**src/rtl/sync_call_initiator.sv**
```systemverilog
// Initiator end of the sync valid/ready call protocol.
// Issues one operand pair to a compute target, waits (under a watchdog) for
// the target's result, and returns it upstream together with a latency count.
// Exactly one call is in flight at a time; every output comes straight from a flop.
module sync_call_initiator #(
  parameter int intN    = 8,
  parameter int TIMEOUT = 255,
  parameter int CW      = 8
) (
  input  logic            clk,
  input  logic            nrst,
  input  logic            req_valid,
  output logic            req_ready,
  input  logic [intN-1:0] req_a,
  input  logic [intN-1:0] req_b,
  output logic            dut_in_valid,
  input  logic            dut_in_ready,
  output logic [intN-1:0] dut_in0,
  output logic [intN-1:0] dut_in1,
  input  logic            dut_out_valid,
  output logic            dut_out_ready,
  input  logic [intN-1:0] dut_out0,
  output logic            rsp_valid,
  input  logic            rsp_ready,
  output logic [intN-1:0] rsp_data,
  output logic            rsp_timeout,
  output logic [CW-1:0]   rsp_cycles
);

  typedef enum logic [1:0] {
    S_IDLE,
    S_ISSUE,
    S_WAIT,
    S_RESP
  } state_t;

  localparam logic [CW-1:0] TIMEOUT_C = CW'(TIMEOUT);
  localparam logic [CW-1:0] CNT_MAX   = '1;

  state_t          state_q, state_d;
  logic [CW-1:0]   cnt_q, cnt_d;
  logic [CW-1:0]   cnt_inc;
  logic            req_ready_q, req_ready_d;
  logic            in_valid_q, in_valid_d;
  logic            out_ready_q, out_ready_d;
  logic [intN-1:0] in0_q, in0_d;
  logic [intN-1:0] in1_q, in1_d;
  logic            rsp_valid_q, rsp_valid_d;
  logic [intN-1:0] rsp_data_q, rsp_data_d;
  logic            rsp_timeout_q, rsp_timeout_d;
  logic [CW-1:0]   rsp_cycles_q, rsp_cycles_d;

  // Saturating increment of the WAIT-cycle counter; it is also the count
  // reported for the cycle on which the result is captured.
  assign cnt_inc = (cnt_q == CNT_MAX) ? cnt_q : cnt_q + 1'b1;

  // Next-state and next-output decode for the call sequence.
  always_comb begin
    // NOTE: every *_d gets a hold value first so no path through the case
    // leaves a variable unassigned, which would otherwise infer a latch.
    state_d       = state_q;
    cnt_d         = cnt_q;
    req_ready_d   = req_ready_q;
    in_valid_d    = in_valid_q;
    out_ready_d   = out_ready_q;
    in0_d         = in0_q;
    in1_d         = in1_q;
    rsp_valid_d   = rsp_valid_q;
    rsp_data_d    = rsp_data_q;
    rsp_timeout_d = rsp_timeout_q;
    rsp_cycles_d  = rsp_cycles_q;

    case (state_q)
      S_IDLE: begin
        if (req_valid) begin
          in0_d       = req_a;
          in1_d       = req_b;
          req_ready_d = 1'b0;
          in_valid_d  = 1'b1;
          state_d     = S_ISSUE;
        end
      end
      S_ISSUE: begin
        // in_valid stays up until the target takes the operands; no watchdog here.
        if (dut_in_ready) begin
          in_valid_d  = 1'b0;
          out_ready_d = 1'b1;
          cnt_d       = '0;
          state_d     = S_WAIT;
        end
      end
      S_WAIT: begin
        cnt_d = cnt_inc;
        // A result arriving on the final watchdog cycle still wins.
        if (dut_out_valid) begin
          rsp_data_d    = dut_out0;
          rsp_cycles_d  = cnt_inc;
          rsp_timeout_d = 1'b0;
          out_ready_d   = 1'b0;
          rsp_valid_d   = 1'b1;
          state_d       = S_RESP;
        end else if (cnt_inc == TIMEOUT_C) begin
          rsp_data_d    = '0;
          rsp_cycles_d  = TIMEOUT_C;
          rsp_timeout_d = 1'b1;
          out_ready_d   = 1'b0;
          rsp_valid_d   = 1'b1;
          state_d       = S_RESP;
        end
      end
      S_RESP: begin
        if (rsp_ready) begin
          rsp_valid_d = 1'b0;
          req_ready_d = 1'b1;
          state_d     = S_IDLE;
        end
      end
      default: begin
        state_d     = S_IDLE;
        req_ready_d = 1'b1;
        in_valid_d  = 1'b0;
        out_ready_d = 1'b0;
        rsp_valid_d = 1'b0;
      end
    endcase
  end

  // State and output registers; reset abandons any call in flight.
  always_ff @(posedge clk) begin
    // NOTE: non-blocking assignments so every flop samples pre-edge values.
    if (!nrst) begin
      state_q       <= S_IDLE;
      cnt_q         <= '0;
      req_ready_q   <= 1'b1;
      in_valid_q    <= 1'b0;
      out_ready_q   <= 1'b0;
      in0_q         <= '0;
      in1_q         <= '0;
      rsp_valid_q   <= 1'b0;
      rsp_data_q    <= '0;
      rsp_timeout_q <= 1'b0;
      rsp_cycles_q  <= '0;
    end else begin
      state_q       <= state_d;
      cnt_q         <= cnt_d;
      req_ready_q   <= req_ready_d;
      in_valid_q    <= in_valid_d;
      out_ready_q   <= out_ready_d;
      in0_q         <= in0_d;
      in1_q         <= in1_d;
      rsp_valid_q   <= rsp_valid_d;
      rsp_data_q    <= rsp_data_d;
      rsp_timeout_q <= rsp_timeout_d;
      rsp_cycles_q  <= rsp_cycles_d;
    end
  end

  assign req_ready     = req_ready_q;
  assign dut_in_valid  = in_valid_q;
  assign dut_out_ready = out_ready_q;
  assign dut_in0       = in0_q;
  assign dut_in1       = in1_q;
  assign rsp_valid     = rsp_valid_q;
  assign rsp_data      = rsp_data_q;
  assign rsp_timeout   = rsp_timeout_q;
  assign rsp_cycles    = rsp_cycles_q;

endmodule

```
**config.mk**
```make
export PLATFORM = asap7
export DESIGN_NAME = sync_call_initiator
export DESIGN_NICKNAME = d
export VERILOG_FILES = /design/src/rtl/sync_call_initiator.sv
export SDC_FILE = /design/constraint.sdc
export NUM_CORES = 1
export LEC_CHECK = 0
export ABC_AREA = 1
export BUFFER_PORTS_ARGS = -buffer_cell BUFx4_ASAP7_75t_R
export CAP_MARGIN = 20
export CELL_PAD_IN_SITES_DETAIL_PLACEMENT = 1
export CELL_PAD_IN_SITES_GLOBAL_PLACEMENT = 2
export CORE_MARGIN = 1
export CORE_UTILIZATION = 35
export CORNER = TC
export DETAILED_ROUTE_END_ITERATION = 10
export PLACE_DENSITY = 0.87
export RECOVER_POWER = 25
export SETUP_SLACK_MARGIN = 40.0
export SLEW_MARGIN = 30
export SYNTH_ARGS = -nofsm -noshare
export SYNTH_HDL_FRONTEND = slang
export SYNTH_SLANG_ARGS = --single-unit
export TNS_END_PERCENT = 5
```
**constraint.sdc**
```tcl
# times in ps, capacitances in fF
create_clock -name clk -period 840 [get_ports clk]
set_clock_uncertainty 10 [all_clocks]
set_input_delay 168 -clock clk [delete_from_list [all_inputs] [get_ports clk]]
set_output_delay 168 -clock clk [all_outputs]
set_load 2 [all_outputs]
```
-- Word-level counts from Yosys, hierarchy flattened
Cells that the tools add are included.
- register bits after elaboration: 47
- bits in latches: 0
- memory bits (writable): 0
- ROM bits: 0
- input bits: 30
- output and inout port bits: 37
- word-level logic and storage cells: 63
- memories: 0
- add/subtract/negate cells: 1
- multipliers: 0
- div/mod/pow operators: 0
- $lt $le $gt $ge: 0
- equality and inequality tests: 9
- shift operators: 0
- multiplexer cells: 28
- bitwise gates (word level): 0
- reduce and logical (&&, ||, !) cells: 14
- operators with widths (operator ; number):
    8-bit 2-to-1 mux ; 6
    8-bit == test, second input constant ; 2
    8-bit one-hot mux with 2 select lines ; 1
    3-bit AND reduction ; 4
    1-bit 2-to-1 mux ; 11
    2-bit 2-to-1 mux ; 5
    2-bit nonzero test ; 5
    8-bit by 1-bit adder with 8-bit output, second input constant ; 1
    1-bit one-hot mux with 2 select lines ; 4
    2-bit one-hot mux with 4 select lines ; 1
    2-bit != test, second input constant ; 3
    2-bit AND reduction ; 3
    2-bit == test, second input constant ; 2
    4-bit AND reduction ; 1
    3-bit != test, second input constant ; 1
    2-bit by 1-bit == test with 1-bit output, second input constant ; 1
    2-bit logical NOT ; 1

-- Depth between registers and ports, before layout
Gate-level depths: netlist of the first run.
- depth in word-level cells: 6
- gate-level depth with buffers: 9
- gate-level depth less buffers: 9

-- Worst setup path before layout of the first run
Ideal clock, no wire load.
- path kind: input-to-reg
- from: input port dut_in_ready
- to: register cnt_q[2]
- setup time: 5.4 ps
- arrival: 317.7 ps
- data required time: 824.6 ps
- setup slack: 506.9 ps
- cell stages on the path: 6
- path buffers: 0
- path through: AND3x1 INVx1 NAND2x1 INVx1 AO32x1 AND2x2
- cells in the longest elaborated chain, start to end: 2
- RTL lines (item ; line ; source):
    from (decl) ; 17 ; input logic dut_in_ready,
    2-bit != test (no source line) ; n/a ;
    2-bit AND reduction (no source line) ; n/a ;
    to (signal assigned) ; 145 ; cnt_q <= cnt_d;
    to (decl) ; 41 ; logic [CW-1:0] cnt_q, cnt_d;
Every way passes these cells.
A chain may end at the register's enable or synchronous reset.

-- Final worst setup path of the first run
- from: register state_q[0]
- to: register cnt_q[2]
- cells in the longest elaborated chain, start to end: 3
- elaborated cells between the ends (all ways): 6
- those cells by class: eq/ne (3); mux (1); reduce/logical (2)
- RTL lines (item ; line ; source):
    from (decl) ; 40 ; state_t state_q, state_d;
    from (signal assigned) ; 144 ; state_q <= state_d;
    2-bit by 1-bit == test with 1-bit output / 2-bit == test (equally long branches) ; 73 ; case (state_q)
    2-bit != test (no source line) / 2-bit nonzero test (equally long branches) ; n/a ;
    2-bit AND reduction (no source line) ; n/a ;
Parallel ways exist; a longest one is shown, timed or not.

==> impl_metrics.csv, run 1 <==
group,metric,value,unit
status,status,"finished, final reports clean",
detailed_routing,routedWlPerCell,1.60,µm
detailed_routing,drt_iter0_drc,17,
grt,grtUsageTotal,6.06,%
sta,drv_slew,0,
detailed_routing,routed-wl-m4,84,µm
place,gp_congestion,0.541,
setup_path,slowest_delay,79,ps
clocking,clock_latency,55,ps
grt,grt_max_degree,30,
clocking,htree_levels,2,
setup_path,criticalPathCategory,"reg -> reg",
place,post_dp_cell_area,40.1,µm²
logic_synthesis,synth_area_leaders,"DFFHQNx1 43%, OA21x2 11%, AOI21x1 8.8%",
final_layout,areaGrowthSynthToFinish,28.0,%
floorplan,dieWidth,11.5,µm
logic_synthesis,avgSynthCellArea,0.124,µm²
grt,grt_pass1_vias,2379,
setup_path,crit_family,"buffers and inverters",
final_layout,finalNonFillerCells,392,
place,dp_worst_setup_slack,427,ps
detailed_routing,dr.pass1.iters,2,
sta,worst_slew_pin_slew,184,ps
logic_synthesis,synth_top_area_cell,"DFFHQNx1",
setup_path,crit_cells,7,
setup_path,r2r-start,"state_q[0]",
power,power_density,3540,nW/µm²
detailed_routing,wl_m3,277,µm
detailed_routing,antenna_violating_nets_post_route,0,
clocking,root_buffer,"BUFx2",
detailed_routing,drt-vias-per-instance,5.83,
sta,slew-limit-headroom,42.4,%
grt,grt_pass1_wl,1.07,mm
logic_synthesis,synth_seq_cells,47,
setup_path,crit_chain,"INVx1 -> NOR2x1 -> INVx1 -> NAND2x1 -> INVx1 -> AO32x1 -> AND2x2",
floorplan,pin_count,67,
setup_path,arrival,437,ps
logic_synthesis,synth_seq_area_share,42.9,%
final_layout,diodes,0,
logic_synthesis,yosysWarnings,1,
setup_path,slowest_stage,"DFFHQNx1",
place,numPlacedInstances,386,
setup_path,crit_fanout,13,
setup_path,end_kind,"flop",
sta,fmax,2.57,GHz
clocking,ctsResizeCount,0,
worst_hold_path,min_path_type,"reg -> reg",
setup_path,cp_data_required_time,887,ps
grt,grt_remaining_overflow,0,
place,hpwl,501,µm
sta,setup_tns,0,ps
floorplan,coreArea,89.8,µm²
final_layout,postLayoutCellArea,40.9,µm²
sta,rsz0062_at_grt,"false",
floorplan,dieArea,133,µm²
floorplan,dieHeight,11.5,µm
sta,finalWorstSetupSlack,451,ps
setup_path,startpoint_type,"flop",
floorplan,start_util,35.5,%
setup_path,crit_end,"cnt_q[2]",
clocking,cts_setup_buffers,0,
logic_synthesis,syn_nets,288,
setup_path,cp-startpoint,"state_q[0]",
detailed_routing,remaining_drc_errors,0,
logic_synthesis,ys_types,21,
final_layout,drive_gt1_share,37.3,%
sta,fin_crit_sh,46.3,%
setup_path,cpMostUsedCell,"INVx1",
sta,layout_min_cycle_time,389,ps
logic_synthesis,synth_top_area_share,42.9,%
sta,setup_viol_count_final,0,
logic_synthesis,syn_area,31.9,µm²
clocking,tritoncts,"built",
detailed_routing,vias,2284,
logic_synthesis,synthCells,258,
power,p_leak,38.7,nW
setup_path,reg2regPathDepth,7,
setup_path,regToRegSetupSlack,451,ps
clocking,postCtsHoldBufs,0,
detailed_routing,totalWireLength,627,µm
final_layout,final_nets,353,
clocking,numCtsBuffers,5,
setup_path,r2r_end,"cnt_q[2]",
sta,hold_viol_final,0,
power,ir_drop,0.000829,V
detailed_routing,wl_m2,242,µm
setup_path,crit_buf_inv,3,
clocking,cts.sinks,47,
floorplan,row_count,35,
place,io_buffers,66,
clocking,clk_path_buf_depth,2,
job,maxCapViolCount,0,
clocking,path_clk_slew,38,ps
-- synth_stat cells --
library cell,count
AND2x2,8
AND3x1,5
AO21x1,15
AO32x1,3
AOI21x1,24
BUFx2,8
DFFHQNx1,47
INVx1,60
NAND2x1,15
NAND2x2,1
NAND3x1,1
NOR2x1,7
NOR2x2,3
NOR3x1,2
OA211x2,2
OA21x2,33
OAI21x1,18
OAI22x1,2
OR2x2,1
OR3x1,2
XOR2x2,1
-- report_power, final --
group          internal [W]  total [W]  switching (W)
clock             0.0000179  0.0000381      0.0000202
combinational     0.0000169  0.0000324      0.0000155
sequential        0.0000719  0.0000739     0.00000197
total              0.000107   0.000144      0.0000377
-- flip-flops by register name, summed over array words and instances (netlist names) --
name and flops:
cnt_q 8, dut_in0 8, dut_in1 8, dut_in_valid 1
dut_out_ready 1, req_ready 1, rsp_cycles 8, rsp_data 8
rsp_timeout 1, rsp_valid 1, state_q 2
-- cells in the final DEF, fill, tap and decap left out --
cell type	instances
BUFx4	66
OAI21x1	18
OAI22x1	2
NOR2x1	7
BUFx24	1
NAND3x1	1
XOR2x2	1
AND3x1	5
BUFx2	5
INVx1	60
DFFHQNx1	47
OA21x2	33
AO21x1	15
NOR2x2	3
OR2x2	1
OA211x2	2
NAND2x1	16
NOR3x1	2
AND2x2	8
OR3x1	2
AO32x1	3
AOI21x1	24
-- metal layers --
| metal | global-route usage (%) | share of wire, % | up-vias |
|---|---|---|---|
| M1 | - | - | 950 |
| M2 | 12.9 | 39 | 1191 |
| M3 | 11.1 | 44 | 113 |
| M4 | 4.28 | 13 | 30 |
| M5 | 1.63 | 3.7 | 0 |
| M6 | 0 | 0 | 0 |
| M7 | 0 | 0 | - |
-- stage by stage --
stage | util (%) | hold WS (ps) | total power, W
6_report | 45.5 | 40.7 | 0.000144
5_1_grt | 45.5 | 43.4 | 0.000149
3_3_place_gp | 44.7 | 42.7 | 0.000110
3_5_place_dp | 44.7 | 43.3 | 0.000110
4_1_cts | 45.6 | 41.6 | 0.000146
2_1_floorplan | - | 41.4 | 0.0000976
-- cells by family after synthesis --
group	count (synthesis)	synth area share, %
simple gates	45	13.8
compound gates	97	32.8
xor+xnor	1	0.503
buf+inv	68	10.1
flops	47	42.9
-- worst register-to-register path, stage delays in order, from the launching register on --
cell	delay (ps)
DFFHQNx1	79
INVx1	32
NOR2x1	35
INVx1	72
NAND2x1	68
INVx1	36
AO32x1	41
AND2x2	20
-- how the worst min path moves through the flow --
| stage | startpoint | endpoint | cells past startpoint |
|---|---|---|---|
| 2_1_floorplan | rsp_cycles[0] | rsp_cycles[0] | 1 |
| 3_3_place_gp | rsp_cycles[6] | rsp_cycles[6] | 1 |
| 3_5_place_dp | rsp_timeout | rsp_timeout | 1 |
| 4_1_cts | rsp_timeout | rsp_timeout | 1 |
| 5_1_grt | rsp_cycles[6] | rsp_cycles[6] | 1 |
| 6_report | rsp_cycles[4] | rsp_cycles[4] | 1 |
-- cell type report --
| cell class | count | area [µm²] |
|---|---|---|
| Clock buffer | 6 | 0.802 |
| Fill cell | 606 | 49.0 |
| Inverter | 60 | 2.62 |
| Multi-Input combinational cell | 143 | 14.9 |
| Sequential cell | 47 | 13.7 |
| Tap cell | 70 | 2.04 |
| Timing Repair Buffer | 66 | 6.74 |
Note: power is estimated with default switching activity, not from simulation.
==> run 2, diff against run 1 <==
CORE_UTILIZATION = 30   (was 35)
PLACE_DENSITY = 0.8   (was 0.87)
clock period = 320 ps   (was 840 ps; I/O delays follow)
==> run 2 against run 1 <==
Net effect:
- setup slack worse by 430 ps
- die area is 14% higher
- worst hold slack worse by 22 ps
- flip-flop and latch count stayed put
- critical path depth is 3 higher
- global-route usage is 0.16 points lower
- sequential power grew to 2.6 times the previous value
- fmax is 32% higher
- core utilization is 3.3 points lower
- total power grew to 2.6 times the previous value
- critical endpoint is now rsp_valid
- largest power group unchanged
==> impl_metrics.csv, run 2 (same netlist as run 1, synthesis figures left out) <==
group,metric,value,unit
power,ir_drop,0.00257,V
setup_path,end_kind,"flop",
setup_path,r2r_end,"rsp_valid",
status,status,"finished, final reports clean",
power,power_density,8720,nW/µm²
final_layout,drive_gt1_share,42.8,%
floorplan,dieWidth,12.3,µm
sta,hold_viol_final,0,
final_layout,final_nets,377,
clocking,numCtsBuffers,5,
setup_path,startpoint_type,"flop",
sta,layout_min_cycle_time,295,ps
power,p_switching,0.000105,W
place,post_dp_cell_area,41.6,µm²
setup_path,regToRegSetupSlack,25,ps
floorplan,dieArea,152,µm²
worst_hold_path,min_path_type,"in -> reg",
clocking,clk_path_buf_depth,2,
power,seqPwrFrac,51.3,%
clocking,tritoncts,"built",
clocking,cts.sinks,47,
setup_path,slowest_delay,70,ps
detailed_routing,dr.pass1.iters,2,
sta,fin_crit_sh,92.1,%
grt,grt_pass1_wl,1.16,mm
final_layout,areaGrowthSynthToFinish,35.5,%
final_layout,finalNonFillerCells,422,
detailed_routing,drt-vias-per-instance,5.64,
detailed_routing,vias,2382,
final_layout,num-fill-cells,680,
power,swShare,27.8,%
setup_path,crit_chain,"NOR2x2 -> NAND2x2 -> BUFx3 -> OAI21x1 -> OAI21x1 -> NOR3x1 -> AND2x2 -> OAI21x1 -> BUFx3 -> AOI21x1",
floorplan,dieHeight,12.3,µm
setup_path,cp-startpoint,"cnt_q[1]",
grt,grt_remaining_overflow,0,
final_layout,mostFrequentLayoutCells,"66 x BUFx4, 59 x INVx1, 47 x DFFHQNx1",
clocking,ctsResizeCount,0,
clocking,path_clk_slew,45,ps
sta,drv_slew,0,
floorplan,pin_count,67,
detailed_routing,totalWireLength,700,µm
setup_path,cp_data_required_time,351,ps
grt,grt_max_degree,22,
power,power.total,0.000377,W
power,p_leak,43.1,nW
setup_path,reg2regPathDepth,10,
floorplan,row_count,37,
detailed_routing,antenna_violating_nets_post_route,0,
setup_path,crit_family,"simple AND/OR/NAND/NOR gates",
place,numPlacedInstances,404,
setup_path,crit_buf_inv,2,
clocking,postCtsHoldBufs,0,
final_layout,post-route-util,42.2,%
place,gp_congestion,0.534,
detailed_routing,drt_iter0_drc,28,
power,p_int,0.000272,W
power,p_comb_share,24.0,%
setup_path,crit_fanout,8,
floorplan,coreArea,102,µm²
detailed_routing,remaining_drc_errors,0,
setup_path,crit_end,"rsp_valid",
final_layout,diodes,0,
grt,grtUsageTotal,5.90,%
clocking,htree_levels,2,
setup_path,criticalPathCategory,"reg -> reg",
sta,setup_viol_count_final,0,
job,maxCapViolCount,0,
place,io_buffers,66,
setup_path,slowest_stage,"DFFHQNx1",
clocking,root_buffer,"BUFx2",
floorplan,start_util,31.1,%
sta,setup_tns,0,ps
setup_path,r2r-start,"cnt_q[1]",
setup_path,arrival,326,ps
setup_path,crit_cells,10,
clocking,clock_latency,56,ps
final_layout,postLayoutCellArea,43.3,µm²
sta,slew-limit-headroom,77.4,%
power,clkPwrFrac,24.7,%
setup_path,cpMostUsedCell,"OAI21x1",
place,hpwl,553,µm
detailed_routing,routedWlPerCell,1.66,µm
sta,fmax,3.39,GHz
sta,rsz0062_at_grt,"true",
sta,worst_slew_pin_slew,72.3,ps
final_layout,final_common_cell,"BUFx4",
grt,grt_pass1_vias,2426,
run 2: changes by cell type in the layout (fill, tap and decap cells not counted), moves of 2 or more:
cell / change
BUFx6f: +2
BUFx3: +21
NAND2x1: -2
NAND2x2: +2
run 2: worst register-to-register path, stage by stage, from the launching register on:
cell	delay, ps
DFFHQNx1	70
NOR2x2	19
NAND2x2	23
BUFx3	27
OAI21x1	14
OAI21x1	17
NOR3x1	20
AND2x2	25
OAI21x1	13
BUFx3	29
AOI21x1	13
run 2: how the worst min path moves through the flow:
stage                               end           from  depth (start not counted)  slack (ps)
after global placement    rsp_cycles[6]  rsp_cycles[6]                          1          43
after floorplan           rsp_cycles[0]  rsp_cycles[0]                          1          41
final                        dut_in1[1]       req_b[1]                          2          18
after global routing         dut_in1[1]       req_b[1]                          2          13
after CTS                    dut_in1[5]       req_b[5]                          2          17
after detailed placement  rsp_cycles[4]  rsp_cycles[4]                          1          43
run 2: final cells by class:
class	instances	area [µm²]	share of cell area, %
clock buffer	7	0.685	1.58
clock inverter	1	0.0729	0.169
inverter	60	2.64	6.10
multi-input combinational	143	15.1	34.8
sequential	47	13.7	31.7
tap	74	2.16	4.99
timing repair buffer	90	8.94	20.7
run 2: layer usage:
metal	track usage (%)	vias to the layer above	wire [µm]
M1	-	1000	-
M2	12.7	1246	283
M3	10.7	106	309
M4	3.91	30	81
M5	1.80	0	25
M6	0	0	0
M7	0	-	0
run 2: what timing repair did:
item,CTS,global route
setup endpoints to repair,22,24
setup buffers,7,3
pin swaps,7,2
run 2: power groups by stage:
stage	clock network (W)	logic [W]	registers [W]
floorplan	0	0.0000547	0.000201
finish	0.0000933	0.0000905	0.000193
global placement	0	0.0000908	0.000201
detailed placement	0	0.0000910	0.000201
global route	0.000101	0.0000953	0.000194
CTS	0.0000957	0.0000920	0.000193
run 2: stage by stage:
step	hold slack [ps]	worst slack, ps
floorplan	41.4	11.5
global placement	43.1	13.5
detailed placement	43.4	6.77
CTS	17.2	25.0
global route	13.1	12.9
finish	18.3	25.2
